$ cat config.mk
export PLATFORM = ihp-sg13g2
export DESIGN_NAME = updn_counter_multi
export DESIGN_NICKNAME = d
export VERILOG_FILES = /design/src/rtl/updn_counter_pkg.sv /design/src/rtl/updn_counter_chan.sv /design/src/rtl/updn_counter_multi.sv
export SDC_FILE = /design/constraint.sdc
export NUM_CORES = 1
export LEC_CHECK = 0
export BUFFER_PORTS_ARGS = -buffer_cell sg13g2_buf_2
export CORE_MARGIN = 17
export CORE_UTILIZATION = 59
export DETAILED_ROUTE_END_ITERATION = 8
export PLACE_DENSITY = 0.78
export SYNTH_ARGS = -nofsm -noshare
export SYNTH_HDL_FRONTEND = slang
export SYNTH_SLANG_ARGS = --single-unit
$ cat constraint.sdc
create_clock -name clk -period 3.4 [get_ports clk]
set_input_delay 1.02 -clock clk [delete_from_list [all_inputs] [get_ports clk]]
set_output_delay 1.02 -clock clk [all_outputs]
set_load 0.02 [all_outputs]
$ cat src/rtl/updn_counter_pkg.sv
// rtl/updn_counter_pkg.sv - shared types and defaults for the multi-channel up/down counter
// Purpose : mode enum and default geometry used by updn_counter_multi and updn_counter_chan.
// Contents: mode_e (WRAP=0, SAT=1), DEF_WIDTH, DEF_CHANNELS.
package updn_counter_pkg;

   typedef enum logic {
      WRAP = 1'b0,
      SAT  = 1'b1
   } mode_e;

   localparam int DEF_WIDTH    = 8;
   localparam int DEF_CHANNELS = 4;

endpackage

$ cat src/rtl/updn_counter_chan.sv
// rtl/updn_counter_chan.sv - one channel of the multi-channel up/down counter
// Purpose : bounded up/down counter (range 0..max_val) with wrap/saturate limits,
//           registered terminal-count pulses and optional sticky overflow flag.
// Ports   : clk, rst (sync, active-high)
//           en, up, down, load       - per-channel controls
//           load_val[WIDTH], max_val[WIDTH], sat_mode
//           count[WIDTH], tc_up, tc_dn - registered outputs
//           ovf_clr / ovf             - only when UPDN_COUNTER_STICKY_OVF_EN is defined
// Macro   : UPDN_COUNTER_STICKY_OVF_EN
module updn_counter_chan
   import updn_counter_pkg::*;
#(
   parameter int WIDTH = DEF_WIDTH
) (
   input  logic             clk,
   input  logic             rst,
   input  logic             en,
   input  logic             up,
   input  logic             down,
   input  logic             load,
   input  logic [WIDTH-1:0] load_val,
   input  logic [WIDTH-1:0] max_val,
   input  logic             sat_mode,
`ifdef UPDN_COUNTER_STICKY_OVF_EN
   input  logic             ovf_clr,
   output logic             ovf,
`endif
   output logic [WIDTH-1:0] count,
   output logic             tc_up,
   output logic             tc_dn
);

   localparam logic [WIDTH-1:0] ONE  = WIDTH'(1);
   localparam logic [WIDTH-1:0] ZERO = '0;

   logic [WIDTH-1:0] r_count;
   logic             r_tc_up;
   logic             r_tc_dn;

   logic [WIDTH-1:0] w_next;
   logic             w_ev_up;
   logic             w_ev_dn;
   mode_e            w_mode;

   assign w_mode = mode_e'(sat_mode);

   always_comb begin
      w_next  = r_count;
      w_ev_up = 1'b0;
      w_ev_dn = 1'b0;
      if (load) begin
         w_next = (load_val > max_val) ? max_val : load_val;
      end else if (en && (up ^ down)) begin
         if (up) begin
            // ">=" so a count stranded above a lowered max_val still hits the limit
            if (r_count >= max_val) begin
               w_next  = (w_mode == SAT) ? max_val : ZERO;
               w_ev_up = 1'b1;
            end else begin
               w_next = r_count + ONE;
            end
         end else begin
            if (r_count > max_val) begin
               // pull back into range after max_val was lowered; not a limit event
               w_next = max_val;
            end else if (r_count == ZERO) begin
               w_next  = (w_mode == SAT) ? ZERO : max_val;
               w_ev_dn = 1'b1;
            end else begin
               w_next = r_count - ONE;
            end
         end
      end
   end

   always_ff @(posedge clk) begin
      if (rst) begin
         r_count <= '0;
         r_tc_up <= 1'b0;
         r_tc_dn <= 1'b0;
      end else begin
         r_count <= w_next;
         r_tc_up <= w_ev_up;
         r_tc_dn <= w_ev_dn;
      end
   end

`ifdef UPDN_COUNTER_STICKY_OVF_EN
   logic r_ovf;

   // set has priority over clear so an event coinciding with clear is not lost
   always_ff @(posedge clk) begin
      if (rst) begin
         r_ovf <= 1'b0;
      end else if (w_ev_up || w_ev_dn) begin
         r_ovf <= 1'b1;
      end else if (ovf_clr) begin
         r_ovf <= 1'b0;
      end
   end

   assign ovf = r_ovf;
`endif

   assign count = r_count;
   assign tc_up = r_tc_up;
   assign tc_dn = r_tc_dn;

endmodule

$ cat src/rtl/updn_counter_multi.sv
// rtl/updn_counter_multi.sv - CHANNELS independent bounded up/down counters
// Purpose : instantiates one updn_counter_chan per channel and packs/unpacks the buses.
// Ports   : clk, rst (sync, active-high)
//           en/up/down/load[CHANNELS], load_val[CHANNELS*WIDTH] (ch i at [i*WIDTH +: WIDTH])
//           max_val[WIDTH], sat_mode (shared)
//           count[CHANNELS*WIDTH], tc_up[CHANNELS], tc_dn[CHANNELS]
//           ovf_clr/ovf[CHANNELS] - only when UPDN_COUNTER_STICKY_OVF_EN is defined
// Macro   : UPDN_COUNTER_STICKY_OVF_EN
module updn_counter_multi
   import updn_counter_pkg::*;
#(
   parameter int WIDTH    = DEF_WIDTH,
   parameter int CHANNELS = DEF_CHANNELS
) (
   input  logic                      clk,
   input  logic                      rst,
   input  logic [CHANNELS-1:0]       en,
   input  logic [CHANNELS-1:0]       up,
   input  logic [CHANNELS-1:0]       down,
   input  logic [CHANNELS-1:0]       load,
   input  logic [CHANNELS*WIDTH-1:0] load_val,
   input  logic [WIDTH-1:0]          max_val,
   input  logic                      sat_mode,
`ifdef UPDN_COUNTER_STICKY_OVF_EN
   input  logic [CHANNELS-1:0]       ovf_clr,
   output logic [CHANNELS-1:0]       ovf,
`endif
   output logic [CHANNELS*WIDTH-1:0] count,
   output logic [CHANNELS-1:0]       tc_up,
   output logic [CHANNELS-1:0]       tc_dn
);

   for (genvar g = 0; g < CHANNELS; g++) begin : g_chan
      updn_counter_chan #(
         .WIDTH (WIDTH)
      ) u_chan (
         .clk      (clk),
         .rst      (rst),
         .en       (en[g]),
         .up       (up[g]),
         .down     (down[g]),
         .load     (load[g]),
         .load_val (load_val[g*WIDTH +: WIDTH]),
         .max_val  (max_val),
         .sat_mode (sat_mode),
`ifdef UPDN_COUNTER_STICKY_OVF_EN
         .ovf_clr  (ovf_clr[g]),
         .ovf      (ovf[g]),
`endif
         .count    (count[g*WIDTH +: WIDTH]),
         .tc_up    (tc_up[g]),
         .tc_dn    (tc_dn[g])
      );
   end

endmodule

==> metrics.csv, run 1 <==
stage;metric;value;unit
logic_synthesis;count leader, synth;o21ai_1;
cts;Root Driver;buf_4;
cts;CTS Hold Bufs;0;
cells_and_area;post-route cell area;0.0117;mm²
logic_synthesis;Post-synth top cells;88 x o21ai_1, 73 x nand2_1, 63 x a21oi_1;
detailed_routing;drt initial violations;688;
critical_path;Worst setup EP type;flip-flop;
detailed_routing;WL final;27900;µm
min_path;HP Start;g_chan[3].u_chan.count[7];
power;clock power share;13.9;%
logic_synthesis;yosys warns;1;
floorplan;Row Count;35;
cts;Clock Sink Count;40;
detailed_routing;via count of the routed design;6747;
logic_synthesis;top-area cell type share of the netlist area;18.0;%
cells_and_area;area of the multi-input gates;0.00761;mm²
detailed_routing;DRC violations left;0;
outcome;outcome;finished clean;
sta;Worst Clk Skew;0.00765;ns
power;VDD IR max;2.02;mV
logic_synthesis;Post-Synthesis Cells;904;
floorplan;DIE AREA;0.0288;mm²
logic_synthesis;Synth area leader;dfrbpq_1;
critical_path;crit path DAT;2.77;ns
cells_and_area;Nets;1075;
grt;grt total ovfl;0;
sta;Setup TNS;0;ns
cts;TritonCTS buffer count;9;
power;switching portion of total power;33.6;%
sta;final hold vios;0;
cts;CTS tree;built;
detailed_routing;Vias/cell;6.65;
placement;HPWL after DPL;22400;µm
detailed_routing;Pre-Repair DR Iteration Count;5;
grt;gr usage total;13.1;%
detailed_routing;Routed WL per cell;27.5;µm
sta;Worst Max-Slew Pin Slew;0.437;ns
logic_synthesis;Distinct cells, synth;37;
cells_and_area;Inserted Diodes;0;
critical_path;RR Startpoint;g_chan[0].u_chan.count[3];
detailed_routing;ANT nets after route;0;
critical_path;Critical Path Fanout Max;8;
floorplan;n_taps;0;
cts;post-cts resize count;0;
cts;CTS max path bufs;2;
sta;Final Max Slew Viols;0;
floorplan;Chip Width;170;µm
sta;Max Fclk;375;MHz
grt;initial antenna violation count;0;
critical_path;worst reg2reg path depth;9;
sta;max-fanout violation count;0;
sta;WHS;0.406;ns
cells_and_area;Post-Layout Cell Count;1014;
placement;port bufs;98;
cells_and_area;area added between synthesis and finish;7.25;%
power;Gate power share;41.0;%
cts;Clk Latency, worst-skew pair;0.24;ns
logic_synthesis;synthesis-stage register bit count;40;
floorplan;die height;170;µm
critical_path;crit path kind;in -> reg;
sta;Rel. slew slack;82.6;%
logic_synthesis;Mapped Area;0.0109;mm²
cts;Setup Buffers After CTS;0;
power;internal cell power;1050;µW
placement;placed instance area;0.0115;mm²
logic_synthesis;Most used DFF post-synth;dfrbpq_1;
logic_synthesis;syn avg cell area;12.0;µm²
cts;Worst-path clk slew;0.04;ns
power;Flop pwr share;45.1;%
critical_path;Critical Path RT;3.50;ns
cells_and_area;sequential cell area;0.00196;mm²
critical_path;worst reg2reg path endpoint;g_chan[0].u_chan.count[5];
grt;largest net degree at the start of global routing;9;
cells_and_area;final core utilization;65.1;%
floorplan;I/O pin total;99;
sta;min Tclk post-route;2.67;ns
critical_path;launch point of the worst path;max_val[4];
power;NetSw;532;µW
grt;vias in the first global route;6566;
cts;H-tree depth;3;
sta;final number of setup-violating endpoints;0;
power;Leak;0.431;µW
cells_and_area;share of layout cells above drive strength 1;12.5;%
cells_and_area;# fillers;1043;
min_path;hold depth;2;
critical_path;r2r setup slk;1.46;ns
floorplan;initial core utilization;60.7;%
logic_synthesis;Seq/Total Area, Yosys;18.0;%
grt;first-pass GRT wire length;43300;µm
min_path;worst min-delay path class;reg -> reg;
critical_path;startpoint types;input port;
flow_run;MaxCap Viol Count;0;
sta;final worst-path cycle share;78.5;%
placement;placed cells;1005;
logic_synthesis;top post-synthesis cells by area;dfrbpq_1 18%, mux2_1 8.0%, o21ai_1 7.3%;
min_path;Hold Path Sink;g_chan[3].u_chan.count[7];
placement;RePlAce Congestion;0.549;
floorplan;Core ar.;0.0179;mm²
sta;unrepaired setup endpoints after global routing;false;
power;Power Density;136;mW/mm²
==> critical path, stage by stage <==
cell      delay (ns)
buf_2           0.10
buf_1           0.18
buf_1           0.23
nor2b_1         0.07
a21oi_1         0.13
o21ai_1         0.11
o21ai_1         0.25
nand2_1         0.34
mux2_1          0.20
a221oi_1        0.14
==> cell usage in the layout, fill, tap and decap left out, types with 25 or more instances in the layout <==
| cell type | count |
|---|---|
| a21oi_1 | 63 |
| o21ai_1 | 88 |
| nand2_1 | 73 |
| mux2_1 | 48 |
| inv_1 | 54 |
| dfrbpq_1 | 40 |
| nor2_1 | 56 |
| buf_2 | 103 |
| nor3_1 | 31 |
| tiehi | 40 |
| nor2b_1 | 43 |
| a221oi_1 | 43 |
| buf_1 | 59 |
| xnor2_1 | 45 |
| xor2_1 | 28 |
| nand2b_1 | 49 |
| nand3_1 | 25 |
==> power groups by stage <==
stage	sequential (µW)	combinational (µW)	clock, µW
5_1_grt	718	709	240
6_report	714	648	220
3_5_place_dp	722	634	0
3_3_place_gp	721	629	0
2_1_floorplan	719	499	0
4_1_cts	714	637	223
==> how the worst max path moves through the flow <==
stage                                endpoint  slack (ns)  cells after the start
global route        g_chan[3].u_chan.count[0]        0.63                     10
CTS                 g_chan[2].u_chan.count[3]        0.80                     11
global placement    g_chan[2].u_chan.count[2]        0.59                     11
detailed placement  g_chan[2].u_chan.count[3]        0.55                     11
finish              g_chan[3].u_chan.count[0]        0.73                     10
floorplan           g_chan[0].u_chan.count[6]        1.02                     11
==> through the flow <==
step | power, µW | setup WS, ns
floorplan | 1220 | 1.02
global placement | 1350 | 0.588
detailed placement | 1360 | 0.545
CTS | 1570 | 0.801
global route | 1670 | 0.625
finish | 1580 | 0.730
==> routing by layer <==
layer   vias to the layer above  GRT usage, %  wire, µm
Metal1                     3319             -         -
Metal2                     3073          33.0     13200
Metal3                      346          20.5     12400
Metal4                        9         0.473      2240
Metal5                        -             0        51
==> flip-flops by register name, indices dropped and copies added, names as in the netlist <==
register	count
g_chan.u_chan.tc_up	4
g_chan.u_chan.count	32
g_chan.u_chan.tc_dn	4
==> layout make-up <==
class / count / share of cell area, %
Timing Repair Buffer: 162 / 11.7
Sequential cell: 40 / 16.8
Multi-Input combinational cell: 709 / 65.3
Tie cell: 40 / 2.49
Clock buffer: 9 / 1.12
Inverter: 54 / 2.52
==> logic make-up (layout without fill, tap and decap cells) <==
group,count (synthesis),after routing,share of synthesized area [%]
xor gates and xnor gates,73,73,9.75
AOI/OAI and AO/OA,229,229,22.3
other,1,40,0.0668
and+or+nand+nor,359,359,30.0
buffers and inverters,154,225,11.8
muxes,48,48,8.02
DFF,40,40,18.0
No activity file was read; power rests on OpenSTA's default activity.
==> run 2, diff against run 1 <==
Settings changed: CORE_UTILIZATION 59 to 55, PLACE_DENSITY 0.78 to 0.76.
Clock period 3.4 ns to 2.3 ns, I/O delays scaled along.
==> run 2 against run 1 <==
Final cell count grew 2.5%. Clock skew shrank 0.0025 ns. Core utilization shrank 2.0 points. Non-clock buffer count grew 25. Critical endpoint is now g_chan[1].u_chan.count[1]. Clock-buffer cell count is the same. Clock power grew 130%. First-iteration DRC count shrank 14%. Routed wire length grew 4.2%. Register-to-register slack lost 0.89 ns. Cell area grew 3.2%. Power grew 61%. Setup slack lost 0.59 ns.
==> metrics.csv, run 2 (synthesis gave the netlist of run 1 again) <==
stage;metric;value;unit
critical_path;Crit path largest cell delay;0.26;ns
detailed_routing;Vias/cell;6.74;
critical_path;Worst Path Buf+Inv;4;
critical_path;crit path DAT;2.19;ns
cells_and_area;Largest register FFs;32;
critical_path;r2r setup slk;0.57;ns
sta;Worst Max-Slew Pin Slew;0.341;ns
cells_and_area;# fillers;1115;
floorplan;Row Count;36;
detailed_routing;drt initial violations;590;
detailed_routing;via count of the routed design;7007;
sta;Final Max Slew Viols;0;
power;Leak;0.488;µW
critical_path;Worst setup EP type;flip-flop;
floorplan;Chip Width;175;µm
cells_and_area;area added between synthesis and finish;10.7;%
placement;port bufs;98;
sta;Worst Clk Skew;0.00517;ns
critical_path;worst reg2reg path endpoint;g_chan[0].u_chan.count[3];
floorplan;initial core utilization;57.0;%
sta;final worst-path cycle share;93.7;%
sta;final number of setup-violating endpoints;0;
power;Design Power;2550;µW
sta;Max Fclk;464;MHz
grt;grt total ovfl;0;
cts;CTS tree;built;
floorplan;die height;175;µm
placement;HPWL after DPL;23500;µm
detailed_routing;Pre-Repair DR Iteration Count;5;
detailed_routing;WL final;29000;µm
critical_path;WP depth;11;
cts;Root Driver;buf_8;
critical_path;Critical Path RT;2.34;ns
critical_path;worst-path cell chain;buf_2, buf_2, nand2b_1, nand2_1, nor4_1, a221oi_1, buf_1, buf_1, o21ai_1, a21oi_1, a221oi_1;
cells_and_area;final core utilization;63.0;%
sta;max-fanout violation count;0;
cts;CTS max path bufs;2;
cts;Setup Buffers After CTS;0;
cts;Clk Latency, worst-skew pair;0.18;ns
sta;Rel. slew slack;86.4;%
cts;TritonCTS buffer count;9;
floorplan;DIE AREA;0.0305;mm²
grt;initial antenna violation count;0;
flow_run;MaxCap Viol Count;0;
cells_and_area;commonest non-fill, non-tap cell in the layout;buf_2;
grt;first-pass GRT wire length;44500;µm
grt;largest net degree at the start of global routing;9;
critical_path;worst reg2reg path depth;9;
outcome;outcome;finished clean;
floorplan;n_taps;0;
cts;H-tree depth;3;
detailed_routing;DRC violations left;0;
critical_path;launch point of the worst path;max_val[5];
sta;final hold vios;0;
cells_and_area;Nets;1100;
critical_path;startpoint types;input port;
min_path;worst min-delay path class;reg -> reg;
cells_and_area;most frequent cells in the layout;107 x buf_2, 88 x o21ai_1, 73 x nand2_1;
cells_and_area;share of layout cells above drive strength 1;13.5;%
sta;Setup TNS;0;ns
detailed_routing;ANT nets after route;0;
critical_path;Crit-path slowest cell;nor4_1;
sta;unrepaired setup endpoints after global routing;false;
cts;post-cts resize count;0;
cts;Worst-path clk slew;0.03;ns
power;VDD IR max;4.86;mV
critical_path;crit path kind;in -> reg;
cells_and_area;sequential cell area;0.00196;mm²
power;Power Density;212;mW/mm²
critical_path;RR Startpoint;g_chan[0].u_chan.count[3];
floorplan;Core ar.;0.0191;mm²
placement;RePlAce Congestion;0.545;
cells_and_area;area of the multi-input gates;0.00761;mm²
cts;Clock Sink Count;40;
floorplan;I/O pin total;99;
critical_path;Worst Setup EP;g_chan[1].u_chan.count[1];
cts;CTS Hold Bufs;0;
critical_path;CP top delay family;buffers and inverters;
grt;gr usage total;12.7;%
detailed_routing;Routed WL per cell;27.9;µm
critical_path;Critical Path Fanout Max;8;
cells_and_area;Inserted Diodes;0;
sta;min Tclk post-route;2.15;ns
grt;vias in the first global route;6697;
## run 2: changes by cell type in the layout (fill, tap and decap cells not counted), sizes merged
| cell | previous run | this run |
|---|---|---|
| buf | 171 | 196 |
## run 2: stage by stage
step	cell area (µm²)	setup slack (ns)	cells	hold WS, ns
after floorplan	11100	0.251	943	0.408
after global placement	11800	0.0519	1030	0.421
after detailed placement	11800	0.0341	1030	0.417
after CTS	12000	0.183	1039	0.427
after global routing	12000	0.0643	1039	0.459
final	12000	0.145	1039	0.425
## run 2: layout make-up
type / count / area share [%]
multi-input cells: 709 / 63.3
flip-flops and latches: 40 / 16.3
clock buffers: 9 / 1.77
tie cells: 40 / 2.41
repair buffers: 187 / 13.7
inverters: 54 / 2.44
## run 2: tightest hold or removal path, cell delays in order, from the launching register on
cell	delay, ns
dfrbpq_1	0.24
o21ai_1	0.12
nor3_1	0.03
## run 2: metal layers
| metal | global-route usage, % | part of all wire [%] | wire (µm) |
|---|---|---|---|
| Metal5 | 0.0345 | 0.85 | 247 |
| Metal4 | 0.636 | 8.2 | 2380 |
| Metal2 | 30.9 | 46 | 13300 |
| Metal3 | 20.4 | 45 | 13100 |
## run 2: where the power goes
group	internal [µW]	switching, µW	total [µW]
combinational	423	565	988
clock	288	208	496
sequential	1010	54.6	1060
total	1720	827	2550
## run 2: worst min path at each step
stage | start | endpoint | slack [ns] | cells after the start
after floorplan | g_chan[1].u_chan.count[5] | g_chan[1].u_chan.count[5] | 0.41 | 2
after global placement | g_chan[1].u_chan.count[7] | g_chan[1].u_chan.count[7] | 0.42 | 2
after detailed placement | g_chan[1].u_chan.count[7] | g_chan[1].u_chan.count[7] | 0.42 | 2
after CTS | g_chan[1].u_chan.count[7] | g_chan[1].u_chan.count[7] | 0.43 | 2
after global routing | g_chan[1].u_chan.count[7] | g_chan[1].u_chan.count[7] | 0.46 | 2
final | g_chan[1].u_chan.count[7] | g_chan[1].u_chan.count[7] | 0.43 | 2
